### config.mk
export PLATFORM = ihp-sg13g2
export DESIGN_NAME = dzmcu_bus_ctrl
export DESIGN_NICKNAME = d
export VERILOG_FILES = /design/src/rtl/dzmcu_bus_ctrl.sv
export SDC_FILE = /design/constraint.sdc
export NUM_CORES = 1
export LEC_CHECK = 0
export ABC_AREA = 1
export ABC_CLOCK_PERIOD_IN_PS = 2800
export BUFFER_PORTS_ARGS = -buffer_cell sg13g2_buf_2
export CAP_MARGIN = 0
export CORE_UTILIZATION = 55
export DETAILED_ROUTE_END_ITERATION = 6
export HOLD_SLACK_MARGIN = 0.08
export PLACE_DENSITY = 0.74
export SLEW_MARGIN = 10
export SYNTH_ARGS = -nofsm -noshare
export SYNTH_HDL_FRONTEND = slang
export SYNTH_SLANG_ARGS = --single-unit
### constraint.sdc
create_clock -name iClock -period 2.8 [get_ports iClock]
set_input_delay 0.42 -clock iClock [delete_from_list [all_inputs] [get_ports iClock]]
set_output_delay 0.42 -clock iClock [all_outputs]
set_load 0.02 [all_outputs]
### src/rtl/dzmcu_bus_ctrl.sv
// MCU bus memory controller: serves boot ROM, HRAM and the boot-disable register locally and forwards other accesses to an external req/ack port.
// Optional external-port timeout is built in when DZMCU_BUS_TIMEOUT_EN is defined.
module dzmcu_bus_ctrl #(
   parameter int TIMEOUT_CYCLES = 64,
   parameter int BOOT_SIZE_LOG2 = 8
) (
   input  logic                      iClock,
   input  logic                      iReset,
   input  logic [15:0]               iCpuAddr,
   input  logic [7:0]                iCpuData,
   input  logic                      iCpuWe,
   input  logic                      iCpuReadRequest,
   output logic [7:0]                oCpuData,
   output logic                      oAck,
   output logic                      oBusy,
   output logic [BOOT_SIZE_LOG2-1:0] oBootAddr,
   input  logic [7:0]                iBootData,
   output logic                      oBootEnabled,
   output logic [15:0]               oExtAddr,
   output logic [7:0]                oExtData,
   output logic                      oExtWe,
   output logic                      oExtReq,
   input  logic                      iExtAck,
   input  logic [7:0]                iExtData,
   output logic                      oBusError,
   output logic [1:0]                oDbgState
);

   typedef enum logic [1:0] {ST_IDLE, ST_LOCAL, ST_EXT_WAIT, ST_ACK} state_t;

   localparam logic [16:0] BOOT_LIMIT = 17'(1) << BOOT_SIZE_LOG2;

   if (TIMEOUT_CYCLES < 2 || TIMEOUT_CYCLES > 255) begin : g_bad_timeout
      $error("TIMEOUT_CYCLES must be in 2..255");
   end

   state_t      r_state, w_next_state;
   logic [15:0] r_addr;
   logic [7:0]  r_wdata;
   logic        r_we;
   logic [7:0]  r_cpu_data;
   logic        r_boot_en;
   logic [7:0]  r_hram [0:126];

   logic        w_strobe, w_req_local, w_lat_boot, w_lat_bdis, w_lat_hram, w_timeout;
   logic [6:0]  w_hram_idx;

   assign w_strobe    = iCpuWe | iCpuReadRequest;
   // Writes into the boot window are MBC register writes and always go external.
   assign w_req_local = (({1'b0, iCpuAddr} < BOOT_LIMIT) && r_boot_en && !iCpuWe) ||
                        (iCpuAddr == 16'hFF50) ||
                        (iCpuAddr >= 16'hFF80 && iCpuAddr != 16'hFFFF);
   assign w_lat_boot  = ({1'b0, r_addr} < BOOT_LIMIT) && r_boot_en && !r_we;
   assign w_lat_bdis  = (r_addr == 16'hFF50);
   assign w_lat_hram  = (r_addr >= 16'hFF80) && (r_addr != 16'hFFFF);
   assign w_hram_idx  = r_addr[6:0];

`ifdef DZMCU_BUS_TIMEOUT_EN
   logic [7:0] r_tmo_cnt;
   logic       r_bus_err;

   assign w_timeout = (r_state == ST_EXT_WAIT) && !iExtAck &&
                      (r_tmo_cnt == 8'(TIMEOUT_CYCLES - 1));

   always_ff @(posedge iClock) begin
      if (!iReset || r_state != ST_EXT_WAIT) r_tmo_cnt <= 8'd0;
      else                                    r_tmo_cnt <= r_tmo_cnt + 8'd1;
   end

   always_ff @(posedge iClock) begin
      if (!iReset)        r_bus_err <= 1'b0;
      else if (w_timeout) r_bus_err <= 1'b1;
   end

   assign oBusError = r_bus_err;
`else
   assign w_timeout = 1'b0;
   assign oBusError = 1'b0;
`endif

   always_ff @(posedge iClock) begin
      if (!iReset) r_state <= ST_IDLE;
      else         r_state <= w_next_state;
   end

   always_comb begin
      w_next_state = r_state;
      case (r_state)
         ST_IDLE:     if (w_strobe) w_next_state = w_req_local ? ST_LOCAL : ST_EXT_WAIT;
         ST_LOCAL:    w_next_state = ST_ACK;
         ST_EXT_WAIT: if (iExtAck || w_timeout) w_next_state = ST_ACK;
         ST_ACK:      w_next_state = ST_IDLE;
         default:     w_next_state = ST_IDLE;
      endcase
   end

   // External port: oExtReq rises on entry to EXT_WAIT and stays high, with address/data/we
   // frozen, until the first cycle iExtAck is sampled high; iExtAck at any other time is ignored.
   always_comb begin
      oAck    = (r_state == ST_ACK);
      oBusy   = (r_state != ST_IDLE);
      oExtReq = (r_state == ST_EXT_WAIT);
      oExtWe  = (r_state == ST_EXT_WAIT) && r_we;
   end

   always_ff @(posedge iClock) begin
      if (!iReset) begin
         r_addr     <= 16'h0000;
         r_wdata    <= 8'h00;
         r_we       <= 1'b0;
         r_cpu_data <= 8'h00;
         r_boot_en  <= 1'b1;
      end else begin
         if (r_state == ST_IDLE && w_strobe) begin
            r_addr  <= iCpuAddr;
            r_wdata <= iCpuData;
            r_we    <= iCpuWe;
         end
         if (r_state == ST_LOCAL) begin
            if (w_lat_hram) begin
               if (!r_we) r_cpu_data <= r_hram[w_hram_idx];
            end else if (w_lat_bdis) begin
               if (r_we) begin
                  if (r_wdata != 8'h00) r_boot_en <= 1'b0;
               end else begin
                  r_cpu_data <= {7'b1111111, ~r_boot_en};
               end
            end else if (w_lat_boot) begin
               r_cpu_data <= iBootData;
            end
         end
         if (r_state == ST_EXT_WAIT && !r_we) begin
            if (iExtAck)        r_cpu_data <= iExtData;
            else if (w_timeout) r_cpu_data <= 8'hFF;
         end
      end
   end

   always_ff @(posedge iClock) begin
      if (iReset && r_state == ST_LOCAL && w_lat_hram && r_we) r_hram[w_hram_idx] <= r_wdata;
   end

   assign oCpuData     = r_cpu_data;
   assign oBootAddr    = r_addr[BOOT_SIZE_LOG2-1:0];
   assign oBootEnabled = r_boot_en;
   assign oExtAddr     = r_addr;
   assign oExtData     = r_wdata;
   assign oDbgState    = r_state;

endmodule

### ihp-sg13g2_excerpts/config.mk
# Excerpt of ihp-sg13g2/config.mk
# A value set with ?= is a default, which the design's own settings replace.
export DONT_USE_CELLS += \
sg13g2_lgcp_1 \
sg13g2_sighold \
sg13g2_slgcp_1 \
sg13g2_dfrbp_2
export CORE_MARGIN ?= 17.5
export PLACE_DENSITY ?= 0.65
export MIN_ROUTING_LAYER    ?= Metal2
export MAX_ROUTING_LAYER    ?= Metal5
### ihp-sg13g2_excerpts/tech.lef
# Excerpt of ihp-sg13g2/lef/sg13g2_tech.lef
LAYER Metal2
  TYPE ROUTING ;
  DIRECTION VERTICAL ;
  PITCH 0.48 ;
  WIDTH 0.20 ;
END Metal2
LAYER Metal3
  TYPE ROUTING ;
  DIRECTION HORIZONTAL ;
  PITCH 0.42 ;
  WIDTH 0.20 ;
END Metal3
LAYER Metal4
  TYPE ROUTING ;
  DIRECTION VERTICAL ;
  PITCH 0.48 ;
  WIDTH 0.20 ;
END Metal4
LAYER Metal5
  TYPE ROUTING ;
  DIRECTION HORIZONTAL ;
  PITCH 0.42 ;
  WIDTH 0.20 ;
END Metal5
# Excerpt of ihp-sg13g2/lef/sg13g2_stdcell.lef
SITE CoreSite
  CLASS CORE ;
  SIZE 0.48 BY 3.78 ;
END CoreSite
### ihp-sg13g2_excerpts/setRC.tcl
# Excerpt of ihp-sg13g2/setRC.tcl
# kohm/um and pF/um, for estimates until the routed wires are extracted.
set_layer_rc -layer Metal2 -resistance 2.53519E-03 -capacitance 1.69121E-04
set_layer_rc -layer Metal3 -resistance 1.54329E-03 -capacitance 1.82832E-04
set_layer_rc -layer Metal4 -resistance 6.31424E-04 -capacitance 1.66454E-04
set_layer_rc -layer Metal5 -resistance 6.84051E-04 -capacitance 8.57431E-05
set_wire_rc -signal -resistance 2.07259E-03 -capacitance 1.73072E-04
set_wire_rc -clock -resistance 2.48603E-03 -capacitance 1.44812E-04
### ihp-sg13g2_excerpts/cells.lib
/* An excerpt, not the whole library; the values are those that the flow read. Cells: for some kinds
   of gate, the type with the most instances after synthesis of the first run. Some cells of the
   worst setup path after synthesis of the first run are included. Some of that path's arcs have
   their delay table, with only the index points near the path's slews and loads. The other tables
   are samples, cut to their first index points. Other cells, attributes and tables are omitted. */
/* ihp-sg13g2/lib/sg13g2_stdcell_typ_1p20V_25C.lib */
library (sg13g2_stdcell_typ_1p20V_25C) {
  delay_model : table_lookup;
  capacitive_load_unit (1,pf);
  leakage_power_unit : "1pW";
  time_unit : "1ns";
  voltage_unit : "1V";
  nom_temperature : 25;
  nom_voltage : 1.2;
  operating_conditions (sg13g2_stdcell_typ_1p20V_25C) {
    process : 1;
    temperature : 25;
    voltage : 1.2;
  }
  lu_table_template (TIMING_DELAY_7x7ds1) {
    variable_1 : input_net_transition;
    variable_2 : total_output_net_capacitance;
  }
  power_lut_template (passive_POWER_7x1ds1) {
    variable_1 : input_transition_time;
  }
  cell (sg13g2_a21oi_1) {
    area : 9.072;
    cell_leakage_power : 114.477;
    pin (Y) {
      direction : "output";
      function : "!((A1*A2)+B1)";
    }
    pin (A1) {
      direction : "input";
      capacitance : 0.00301392;
    }
    pin (A2) {
      direction : "input";
      capacitance : 0.00304949;
    }
    pin (B1) {
      direction : "input";
      capacitance : 0.00287829;
    }
  }
  cell (sg13g2_and2_2) {
    area : 10.8864;
    pin (X) {
      direction : "output";
      function : "(A*B)";
      timing () {
        related_pin : "A";
        timing_sense : positive_unate;
        timing_type : combinational;
        cell_rise (TIMING_DELAY_7x7ds1) {
          index_1 ("0.0186, 0.0966, 0.174");
          index_2 ("0.001, 0.0468");
          values ( \
            "0.0820807, 0.159907", \
            "0.118442, 0.19711", \
            "0.144467, 0.225039" \
          );
        }
      }
    }
    pin (A) {
      direction : "input";
      capacitance : 0.00253864;
    }
    pin (B) {
      direction : "input";
      capacitance : 0.00255322;
    }
  }
  cell (sg13g2_buf_8) {
    area : 23.5872;
    pin (X) {
      direction : "output";
      function : "A";
      timing () {
        related_pin : "A";
        timing_sense : positive_unate;
        timing_type : combinational;
        cell_rise (TIMING_DELAY_7x7ds1) {
          index_1 ("0.0186, 0.0966, 0.174");
          index_2 ("0.001, 0.1872, 0.312");
          values ( \
            "0.0558704, 0.128711, 0.172578", \
            "0.0936785, 0.167695, 0.211413", \
            "0.118276, 0.194256, 0.23788" \
          );
        }
      }
    }
    pin (A) {
      direction : "input";
      capacitance : 0.00856578;
    }
  }
  cell (sg13g2_dfrbpq_1) {
    area : 48.9888;
    cell_leakage_power : 510.516;
    pin (Q) {
      direction : "output";
      function : "IQ";
      timing () {
        related_pin : "CLK";
        timing_sense : non_unate;
        timing_type : rising_edge;
        cell_rise (TIMING_DELAY_7x7ds1) {
          index_1 ("0.0186, 0.0966");
          index_2 ("0.0234, 0.039");
          values ( \
            "0.221556, 0.264872", \
            "0.259702, 0.303134" \
          );
        }
      }
    }
    pin (CLK) {
      direction : "input";
      capacitance : 0.00276968;
      internal_power () {
        rise_power (passive_POWER_7x1ds1) {
          index_1 ("0.0186, 0.0966");
          values ( \
            "0.0110468, 0.0106605" \
          );
        }
      }
    }
    pin (D) {
      direction : "input";
      capacitance : 0.00141962;
    }
    pin (RESET_B) {
      direction : "input";
      capacitance : 0.00508666;
    }
    ff (IQ,IQN) {
      clear : "RESET_B'";
      clocked_on : "CLK";
      next_state : "D";
    }
  }
  cell (sg13g2_inv_16) {
    area : 34.4736;
    pin (Y) {
      direction : "output";
      function : "!(A)";
      timing () {
        related_pin : "A";
        timing_sense : negative_unate;
        timing_type : combinational;
        cell_fall (TIMING_DELAY_7x7ds1) {
          index_1 ("0.0186, 0.0966, 0.174");
          index_2 ("0.001, 0.3744");
          values ( \
            "0.0189125, 0.0758374", \
            "0.0346355, 0.121172", \
            "0.0426883, 0.155225" \
          );
        }
      }
    }
    pin (A) {
      direction : "input";
      capacitance : 0.0435406;
    }
  }
  cell (sg13g2_nand2_1) {
    area : 7.2576;
    cell_leakage_power : 81.2456;
    pin (Y) {
      direction : "output";
      function : "!(A*B)";
    }
    pin (A) {
      direction : "input";
      capacitance : 0.00288593;
    }
    pin (B) {
      direction : "input";
      capacitance : 0.00297812;
    }
  }
  cell (sg13g2_nand3_1) {
    area : 9.072;
    pin (Y) {
      direction : "output";
      function : "!(A*B*C)";
      timing () {
        related_pin : "C";
        timing_sense : negative_unate;
        timing_type : combinational;
        cell_fall (TIMING_DELAY_7x7ds1) {
          index_1 ("0.0186, 0.0966, 0.174, 0.3294");
          index_2 ("0.001, 0.0234");
          values ( \
            "0.0571511, 0.192513", \
            "0.0828929, 0.223763", \
            "0.099889, 0.250183", \
            "0.123249, 0.295429" \
          );
        }
      }
    }
    pin (A) {
      direction : "input";
      capacitance : 0.00287977;
    }
    pin (B) {
      direction : "input";
      capacitance : 0.00300949;
    }
    pin (C) {
      direction : "input";
      capacitance : 0.00297917;
    }
  }
  cell (sg13g2_nor2_2) {
    area : 10.8864;
    pin (Y) {
      direction : "output";
      function : "!(A+B)";
      timing () {
        related_pin : "B";
        timing_sense : negative_unate;
        timing_type : combinational;
        cell_rise (TIMING_DELAY_7x7ds1) {
          index_1 ("0.0186, 0.0966, 0.174");
          index_2 ("0.001, 0.0234");
          values ( \
            "0.0310609, 0.0993172", \
            "0.0515849, 0.133242", \
            "0.062146, 0.161613" \
          );
        }
      }
    }
    pin (A) {
      direction : "input";
      capacitance : 0.00580332;
    }
    pin (B) {
      direction : "input";
      capacitance : 0.00560432;
    }
  }
  cell (sg13g2_o21ai_1) {
    area : 9.072;
    cell_leakage_power : 126.64;
    pin (Y) {
      direction : "output";
      function : "!((A1+A2)*B1)";
    }
    pin (A1) {
      direction : "input";
      capacitance : 0.00337155;
    }
    pin (A2) {
      direction : "input";
      capacitance : 0.0033406;
    }
    pin (B1) {
      direction : "input";
      capacitance : 0.00320963;
    }
  }
}
; ---- Use of the excerpt's cells after synthesis of the first run
[synth_cells_by_type]
columns = lib_cell, count, area_um2
row1 = nand2_1, 1359, 9863.1
row2 = o21ai_1, 1269, 11512.4
row3 = dfrbpq_1, 1059, 51879.1
row4 = nand3_1, 553, 5016.8
row5 = a21oi_1, 329, 2984.7
row6 = buf_8, 165, 3891.9
row7 = and2_2, 10, 108.9
row8 = inv_16, 1, 34.5
row9 = nor2_2, 1, 10.9
row10 = types not in the excerpt (23), 1568, 17405.3
row11 = all cells, 6314, 102707.5

; ---- Worst setup path after synthesis of the first run, arc by arc
; No wires, ideal clock.
[synth_launch]
path_type = register -> register
launch_clk_at_ns = 0.0000
[synth_path_arcs]
columns = lib_cell, arc, edge_in_out, input_transition_ns, fanout, output_load_pF, cell_delay_ns
row1 = dfrbpq_1, CLK to Q, rise to rise, 0.0000, 3, 0.0344, 0.2429
row2 = inv_4, A to Y, rise to fall, 0.1471, 3, 0.0118, 0.0491
row3 = nor4_2, A to Y, fall to rise, 0.0351, 2, 0.0062, 0.1478
row4 = nand3_1, C to Y, rise to fall, 0.1156, 1, 0.0055, 0.1156
row5 = nor2_2, B to Y, fall to rise, 0.0840, 1, 0.0087, 0.0756
row6 = buf_8, A to X, rise to rise, 0.0644, 9, 0.0679, 0.1045
row7 = inv_16, A to Y, rise to fall, 0.0483, 9, 0.0281, 0.0299
row8 = nor4_2, D to Y, fall to rise, 0.0180, 2, 0.0051, 0.0869
row9 = and2_2, A to X, rise to rise, 0.1056, 1, 0.0087, 0.1348
row10 = buf_8, A to X, rise to rise, 0.0394, 4, 0.0102, 0.0695
row11 = and2_2, A to X, rise to rise, 0.0198, 1, 0.0087, 0.0957
row12 = buf_8, A to X, rise to rise, 0.0382, 7, 0.0349, 0.0787
row13 = buf_16, A to X, rise to rise, 0.0316, 10, 0.0568, 0.0733
row14 = nand2_2, A to Y, rise to fall, 0.0286, 1, 0.0084, 0.0472
row15 = buf_8, A to X, fall to fall, 0.0392, 7, 0.0338, 0.0845
row16 = buf_16, A to X, fall to fall, 0.0288, 10, 0.0362, 0.0742
row17 = o21ai_1, A2 to Y, fall to rise, 0.0231, 1, 0.0014, 0.0631
[synth_path_end]
arrival_time_ns = 1.5732
required_time_ns = 2.6717
path_slack_ns = 1.0985

==> out/results.tsv, run 1 <==
metric	value	unit
status	finished with violations	
violations	max-fanout violations	
port_buffers	91	
hold_viol_final	0	
power_density	347	nW/um^2
cellInternalPower	31600	uW
dieArea	218000	um^2
ys_ff_latch	1059	
ctsHoldBuffers	0	
post_drt_wl_per_cell	27.8	um
post_cts_resized	0	
antenna_found_initial	0	
syn2layout_area_growth	11.2	%
clock-sinks	1059	
drt-vias-per-instance	5.95	
synth_top_area_share	50.5	%
start_util	55.7	%
end_kind	flip-flop	
wl_metal4	10400	um
utilization	62.0	%
cts_setup_buffers	0	
syn-cell-area	103000	um^2
worst_pin_slew	785	ps
slowest_stage	dfrbpq_1	
grt.busiest_layer	Metal2	
drc	0	
root_buffer	buf_16	
grt_overflow	0	
yosys_most_used_dff	dfrbpq_1	
path_common_cell	nand2_1	
rsz0062_at_grt	false	
core	184000	um^2
synth_common_cells	nand2_1, o21ai_1, dfrbpq_1, nand3_1, a21oi_1	
synth_area_per_cell	16.3	um^2
syn-instance-count	6314	
clk_pin_slew	30	ps
start_kind	flip-flop	
metal3_wirelength	100000	um
ys_top_cells_by_area	dfrbpq_1, o21ai_1, nand2_1	
fin_tns_setup	0	ps
seq_area_frac_synth	50.5	%
yosysWarningCount	1	
power.share.switching	20.3	%
dp_hpwl	166000	um
grt_pass1_vias	45900	
htreeDepth	5	
period_share	92.3	%
n_antenna_cell	0	
min_from	iCpuData[0]	
gp_congestion	0.551	
cts_tree	built	
use_metal2	29.4	%
drive_gt1_share	8.14	%
gr-usage-metal4	0.384	%
grt_use_metal3	21.4	%
grt_pass1_wl	327000	um
hp-class	in -> reg	
critical_path_class	reg -> reg	
numCtsBuffers	182	
max_stage_delay	350	ps
yosysMostFrequentCell	nand2_1	
drv_fanout	1	
taps	0	
power_frac_comb	10.9	%
num_io_pins	93	
first_pass_iters	5	
p_switching	8040	uW
total_power	39600	uW
worstPathCellList	inv_2 -> buf_8 -> buf_2 -> buf_1 -> buf_1 -> a21oi_1 -> o21ai_1 -> nand2_1 -> nand3_1 -> nand3_1 -> nand2_1 -> nand2_1 -> nand3_1 -> nand3_1 -> nand2_1 -> nand2_1 -> nand2_1 -> a21oi_1	
grt_max_degree	17	
arrival	2870	ps
path_max_fanout	8	
peakVddDrop	15.7	mV
metal2Wirelength	106000	um
power_frac_seq	52.3	%
finClkSkew	15.4	ps
wl	217000	um
relSlewSlack	68.7	%
final-setup-viol-count	0	
synth_area_leader_cell	dfrbpq_1	
nNetsFinal	7866	
ys_types	32	
die_w	467	um
drv_cap	0	
drt_iter0_drc	2997	
n_fill_cell	9487	
grt_use_total	12.6	%
ant_nets	0	
cts_buffer_depth	4	
min_period	2580	ps
drv_slew	0	
p_leak	4.99	uW
crit_required	3090	ps
dieHeight	467	um
pwr-share-clk	36.8	%
clk_latency	420	ps
via_count	46500	
fmax	0.387	GHz
row_count	113	
path summary, 6_finish.rpt:
| kind | to | slack (ps) | depth (start not counted) |
|---|---|---|---|
| min | oExtData[0]$_SDFFE_PN0P_ | 210 | 3 |
| min reg2reg | r_hram[71][2]$_DFFE_PP_ | 280 | 2 |
| max | oCpuData[2]$_SDFF_PN0_ | 220 | 18 |
| max reg2reg | oCpuData[2]$_SDFF_PN0_ | 220 | 18 |
flip-flops by register name, indices dropped and copies added (netlist names), named ones only:
| signal | flops |
|---|---|
| oBootEnabled | 1 |
| oCpuData | 8 |
| oDbgState | 2 |
| oExtAddr | 16 |
| oExtData | 8 |
| r_hram | 1016 |
| r_we | 1 |
through the flow:
step | setup slack (ps) | std cells | instance area, um^2 | hold slack [ps]
floorplan | 1100 | 7372 | 110000 | 264
global placement | 312 | 7637 | 106000 | 275
detailed placement | 264 | 7637 | 106000 | 279
CTS | 269 | 7825 | 114000 | 109
global route | 46.6 | 7825 | 114000 | 109
finish | 216 | 7825 | 114000 | 210
worst max-delay path, delay by kind of cell, from the launching register on:
kind,cells,cell delay [ps]
flops,1,350
compound gates,3,200
buf+inv,5,790
simple gates,10,1130
cell families (layout without fill, tap and decap cells):
| group | after synthesis | in the layout | synth area share (%) |
|---|---|---|---|
| multiplexers | 1 | 1 | 0.0177 |
| AND/OR/NAND/NOR | 2698 | 2698 | 21.9 |
| AO/OA/AOI/OAI | 1607 | 1607 | 14.2 |
| buffers and inverters | 947 | 1400 | 13.3 |
| flip-flops | 1059 | 1059 | 50.5 |
| other | 2 | 1060 | 0.0141 |
cell type report:
class                      count  area [um^2]  share of cell area [%]
sequential                  1059        51900                    45.4
multi-input combinational   4306        37100                    32.5
clock buffer                 188         8530                    7.47
tie                         1060         7690                    6.74
timing repair buffer         934         7390                    6.47
inverter                     278         1580                    1.38
power groups by stage:
stage / Sequential [uW] / Combinational, uW / Clock (uW)
after floorplan: 20900 / 2700 / 0
final: 20700 / 4330 / 14600
after CTS: 20700 / 4240 / 14500
after global routing: 20700 / 4740 / 15100
after detailed placement: 20900 / 4210 / 0
after global placement: 20900 / 4170 / 0
cells in the final DEF (no fill, tap or decap), types with 12 or more instances in the layout:
cell type,synthesis,final
nand2_1,1359,1359
o21ai_1,1269,1269
dfrbpq_1,1059,1059
tiehi,1,1059
buf_1,167,753
nand3_1,553,553
a21oi_1,329,329
nand2b_1,284,284
inv_1,265,265
nand2_2,241,241
buf_16,89,188
buf_2,119,154
nor2_1,136,136
nand3b_1,62,62
nor3_1,20,20
buf_8,165,15
buf_4,129,12
metal layers:
metal   vias up  part of all wire (%)
Metal2    21500                    49
Metal4       31                   4.8
Metal1    23500                     -
Metal5        -                  0.13
Metal3     1525                    46
Power figures use the tool's default switching activity.
==> run 2, diff against run 1 <==
- ABC_CLOCK_PERIOD_IN_PS: 2800 -> 3300
- BUFFER_PORTS_ARGS: -buffer_cell sg13g2_buf_2 -> -buffer_cell sg13g2_buf_4
- clock period: 2.8 -> 3.3 ns (I/O delays scaled with it)
==> run 2 against run 1 <==
The flow still finishes with violations (max-fanout violations). Cell count decreased by 0.45%. Power is 15% lower. Register-to-register slack gained 320 ps. Sequential share of layout area about the same. Final area hardly changed. Global-route usage is 0.053 points lower. Routed wire length down 0.74%. Critical path type unchanged. Critical endpoint is now oCpuData[5]$_SDFF_PN0_. Largest cell class unchanged.
==> out/results.tsv, run 2 (synthesis gave the netlist of run 1 again) <==
metric	value	unit
status	finished with violations	
violations	max-fanout violations	
rsz0062_at_grt	false	
clk_pin_slew	30	ps
n_antenna_cell	0	
ctsHoldBuffers	0	
cts_setup_buffers	0	
drv_fanout	1	
finClkSkew	14.3	ps
drt_iter0_drc	3162	
post_cts_resized	0	
grt_use_total	12.6	%
power_frac_seq	52.4	%
grt_max_degree	17	
hold_viol_final	0	
fmax	0.361	GHz
root_buffer	buf_16	
final_common_cell	nand2_1	
drive_gt1_share	7.54	%
dieHeight	467	um
total_power	33600	uW
htreeDepth	5	
largest_reg_flops	1016	
first_pass_iters	5	
arrival	3050	ps
fin_tns_setup	0	ps
path_max_fanout	8	
p_switching	6800	uW
drv_cap	0	
syn2layout_area_growth	11.1	%
start_kind	flip-flop	
cts_tree	built	
pwr-share-clk	36.8	%
taps	0	
post_drt_wl_per_cell	27.7	um
row_count	113	
grt_pass1_wl	326000	um
clk_latency	410	ps
die_w	467	um
drv_slew	0	
drc	0	
dieArea	218000	um^2
antenna_found_initial	1	
hp-class	in -> reg	
cts_buffer_depth	4	
start_util	55.7	%
end_kind	flip-flop	
grt_overflow	0	
period_share	83.9	%
min_period	2770	ps
critical_path_class	reg -> reg	
p_leak	4.99	uW
final-setup-viol-count	0	
cellInternalPower	26800	uW
wl	216000	um
via_count	46700	
grt_pass1_vias	45900	
port_buffers	91	
num_io_pins	93	
relSlewSlack	65.1	%
peakVddDrop	12.5	mV
final_cell_mix	nand2_1, o21ai_1, dfrbpq_1, tiehi, buf_1	
nNetsFinal	7831	
numCtsBuffers	182	
dp_hpwl	163000	um
gp_congestion	0.543	
ant_nets	0	
clock-sinks	1059	
crit_required	3590	ps
power_frac_comb	10.8	%
core	184000	um^2
worst_pin_slew	876	ps
top_register	r_hram	
power_density	294	nW/um^2
power.share.switching	20.2	%
drt-vias-per-instance	5.99	
[run 2: cell count changes in the layout (fill, tap and decap cells not counted), sizes merged]
cell,delta
buf,-35
[run 2: cell type report]
| class | instances | area (um^2) |
|---|---|---|
| fillers | 9492 | 70200 |
| flip-flops and latches | 1059 | 51900 |
| multi-input cells | 4306 | 37100 |
| clock buffers | 188 | 8530 |
| tie cells | 1060 | 7690 |
| repair buffers | 899 | 7310 |
| inverters | 278 | 1580 |
[run 2: critical path: stages (launching register included)]
cell      delay [ps]
dfrbpq_1         310
inv_1            380
buf_8            200
buf_1            180
buf_1            250
nand2_1          100
and2_1            90
o21ai_1           90
nand3_1           90
nand2_1          100
nand2_1          120
nand2_1          100
nand3_1          250
nand3_1          110
nand2_1           90
nand2_1           50
nand2_1           50
a21oi_1           60
[run 2: power by group through the flow]
stage	combinational, uW	sequential [uW]	clock (uW)
global placement	3510	17700	0
global route	3980	17600	12900
floorplan	2290	17700	0
detailed placement	3530	17700	0
finish	3630	17600	12400
CTS	3560	17600	12400
[run 2: per-layer routing]
| metal | wire, um | part of all wire (%) | global-route usage [%] |
|---|---|---|---|
| Metal4 | 11700 | 5.4 | 0.424 |
| Metal5 | 186 | 0.086 | 0 |
| Metal3 | 99100 | 46 | 21.1 |
| Metal2 | 105000 | 49 | 29.4 |
[run 2: final timing paths]
kind,start,endpoint,slack [ps],cells after the start
worst max-delay path,flip-flop,oCpuData[5]$_SDFF_PN0_,530,17
worst min-delay path,iReset,oExtData[2]$_SDFFE_PN0P_,260,3
worst max register to register,flip-flop,oCpuData[5]$_SDFF_PN0_,530,17
worst min register to register,r_hram[65][2]$_DFFE_PP_,r_hram[65][2]$_DFFE_PP_,280,2
[run 2: stage by stage]
| stage | hold slack [ps] | worst slack (ps) | utilization (%) | area, um^2 | instances |
|---|---|---|---|---|---|
| after floorplan | 264 | 1600 | - | 110000 | 7372 |
| final | 256 | 532 | 61.9 | 114000 | 7790 |
| after CTS | 178 | 533 | 61.9 | 114000 | 7790 |
| after global placement | 274 | 539 | 57.3 | 106000 | 7602 |
| after detailed placement | 279 | 562 | 57.3 | 106000 | 7602 |
| after global routing | 180 | 292 | 61.9 | 114000 | 7790 |
==> run 3, diff against run 2 <==
- ABC_CLOCK_PERIOD_IN_PS: 3300 -> 2800
- clock period: 3.3 -> 2.8 ns (I/O delays scaled with it)
==> run 3 against run 2 <==
The flow still finishes with violations (max-fanout violations). Hold slack lost 65 ps. Power grew 18%. Sequential share of layout area shrank 0.20 points. Critical path type unchanged. Clock power grew 18%. Via count shrank 0.23%. Largest cell class unchanged.
==> out/results.tsv, run 3 (synthesis gave the netlist of run 1 again) <==
metric	value	unit
status	finished with violations	
violations	max-fanout violations	
ff2ff_path_depth	17	
drt_iter0_drc	3115	
grt_pass1_vias	46400	
numCtsBuffers	182	
clk_latency	420	ps
dieHeight	467	um
grt_max_degree	17	
final_common_cell	nand2_1	
top_register	r_hram	
grt_pass1_wl	329000	um
post_drt_wl_per_cell	27.7	um
end_kind	flip-flop	
syn2layout_area_growth	11.6	%
root_buffer	buf_16	
worst_slack	168	ps
min_period	2630	ps
p_leak	4.98	uW
drc	0	
n_antenna_cell	0	
period_share	94.0	%
dieArea	218000	um^2
highest_layer	Metal5	
grt_overflow	0	
drive_gt1_share	7.91	%
power_density	346	nW/um^2
first_pass_iters	5	
path_depth	17	
fin_tns_setup	0	ps
drv_cap	0	
grt_use_total	12.7	%
utilization	62.2	%
htreeDepth	5	
die_w	467	um
r2r_slack	170	ps
cts_tree	built	
drv_fanout	1	
rsz0062_at_grt	false	
num_io_pins	93	
crit_required	3090	ps
final_cell_mix	nand2_1, o21ai_1, tiehi	
hp-class	in -> reg	
fmax	0.380	GHz
n_fill_cell	9413	
via_count	46600	
reg2reg_to	oCpuData[1]$_SDFF_PN0_	
row_count	113	
start_kind	flip-flop	
wl	217000	um
clk_pin_slew	30	ps
post-place-ws	119	ps
final-setup-viol-count	0	
gp_congestion	0.548	
port_buffers	91	
post_dp_cell_area	106000	um^2
hold_viol_final	0	
worst_pin_slew	760	ps
peakVddDrop	10.2	mV
ant_nets	0	
final_area	115000	um^2
clock-sinks	1059	
dp_hpwl	164000	um
path_max_fanout	8	
slowest_stage	dfrbpq_2	
nNetsFinal	7876	
worstPathCellList	buf_4 -> buf_2 -> buf_1 -> buf_1 -> nor2_1 -> nor3_1 -> nand3b_1 -> nand3_1 -> nand3b_1 -> nand3_1 -> nand2_1 -> nand2_1 -> nand2_1 -> nand2_1 -> nand2_1 -> nand2_1 -> a21oi_1	
worstPathBufferInverterCount	4	
relSlewSlack	69.7	%
start_util	55.7	%
cts_buffer_depth	4	
path_common_cell	nand2_1	
endpoint	oCpuData[1]$_SDFF_PN0_	
antenna_found_initial	0	
largest_reg_flops	1016	
core	184000	um^2
taps	0	
max_stage_delay	270	ps
arrival	2930	ps
drt-vias-per-instance	5.94	
metal3_wirelength	100000	um
metal2Wirelength	105000	um
drv_slew	0	
critical_path_class	reg -> reg	
crit_family	simple AND/OR/NAND/NOR gates	
finClkSkew	17.8	ps
ctsHoldBuffers	0	
wl_metal4	10900	um
## run 3: cell types whose count changed in the layout (fill, tap and decap cells not counted)
cell | before | now
buf_8 | 2 | 9
buf_2 | 34 | 55
buf_4 | 95 | 99
dfrbpq_2 | 0 | 1
buf_1 | 768 | 781
dfrbpq_1 | 1059 | 1058
## run 3: worst min-delay path by stage
stage / from / endpoint / slack (ps) / cells after the start
2_1_floorplan: r_hram[16][0]$_DFFE_PP_ / r_hram[16][0]$_DFFE_PP_ / 260 / 2
3_3_place_gp: r_hram[61][4]$_DFFE_PP_ / r_hram[61][4]$_DFFE_PP_ / 280 / 2
3_5_place_dp: r_hram[36][3]$_DFFE_PP_ / r_hram[36][3]$_DFFE_PP_ / 280 / 2
4_1_cts: iCpuWe / r_we$_SDFFE_PN0P_ / 100 / 3
5_1_grt: iCpuWe / r_we$_SDFFE_PN0P_ / 110 / 3
6_report: iCpuWe / r_we$_SDFFE_PN0P_ / 190 / 3
## run 3: area by class of cell
cell class                 instances  area, um^2  share of cell area [%]
timing repair buffer             944        7820                    6.82
multi-input combinational       4306       37100                    32.4
inverter                         278        1580                    1.38
clock buffer                     188        8530                    7.44
tie                             1060        7690                    6.71
sequential                      1059       51900                    45.3
## run 3: what timing repair did
action                     in CTS  in global routing
setup endpoints to repair       0                  1
setup buffers                   0                  0
gates resized for setup         0                  2
## run 3: stage by stage
stage / hold WS (ps) / power, uW / instances
4_1_cts: 96.0 / 39600 / 7835
6_report: 191 / 39600 / 7835
3_5_place_dp: 278 / 25100 / 7647
5_1_grt: 111 / 40600 / 7835
2_1_floorplan: 264 / 23600 / 7372
3_3_place_gp: 275 / 25100 / 7647
## run 3: power breakdown
| group | internal, uW | switching (uW) |
|---|---|---|
| combinational | 1200 | 3150 |
| sequential | 20600 | 98.0 |
| clock | 9770 | 4810 |
## run 3: worst register-to-register path, stage delays in order (launching register included)
cell      delay, ps
dfrbpq_2        270
buf_4           200
buf_2           170
buf_1           200
buf_1           210
nor2_1           80
nor3_1          190
nand3b_1        140
nand3_1         200
nand3b_1         90
nand3_1         170
nand2_1         160
nand2_1          80
nand2_1         110
nand2_1          80
nand2_1          50
nand2_1          50
a21oi_1          60
## run 3: metal layers
metal	track usage (%)	vias to the layer above
Metal1	-	23500
Metal2	29.3	21500
Metal3	21.4	1548
Metal4	0.706	27
Metal5	0	-
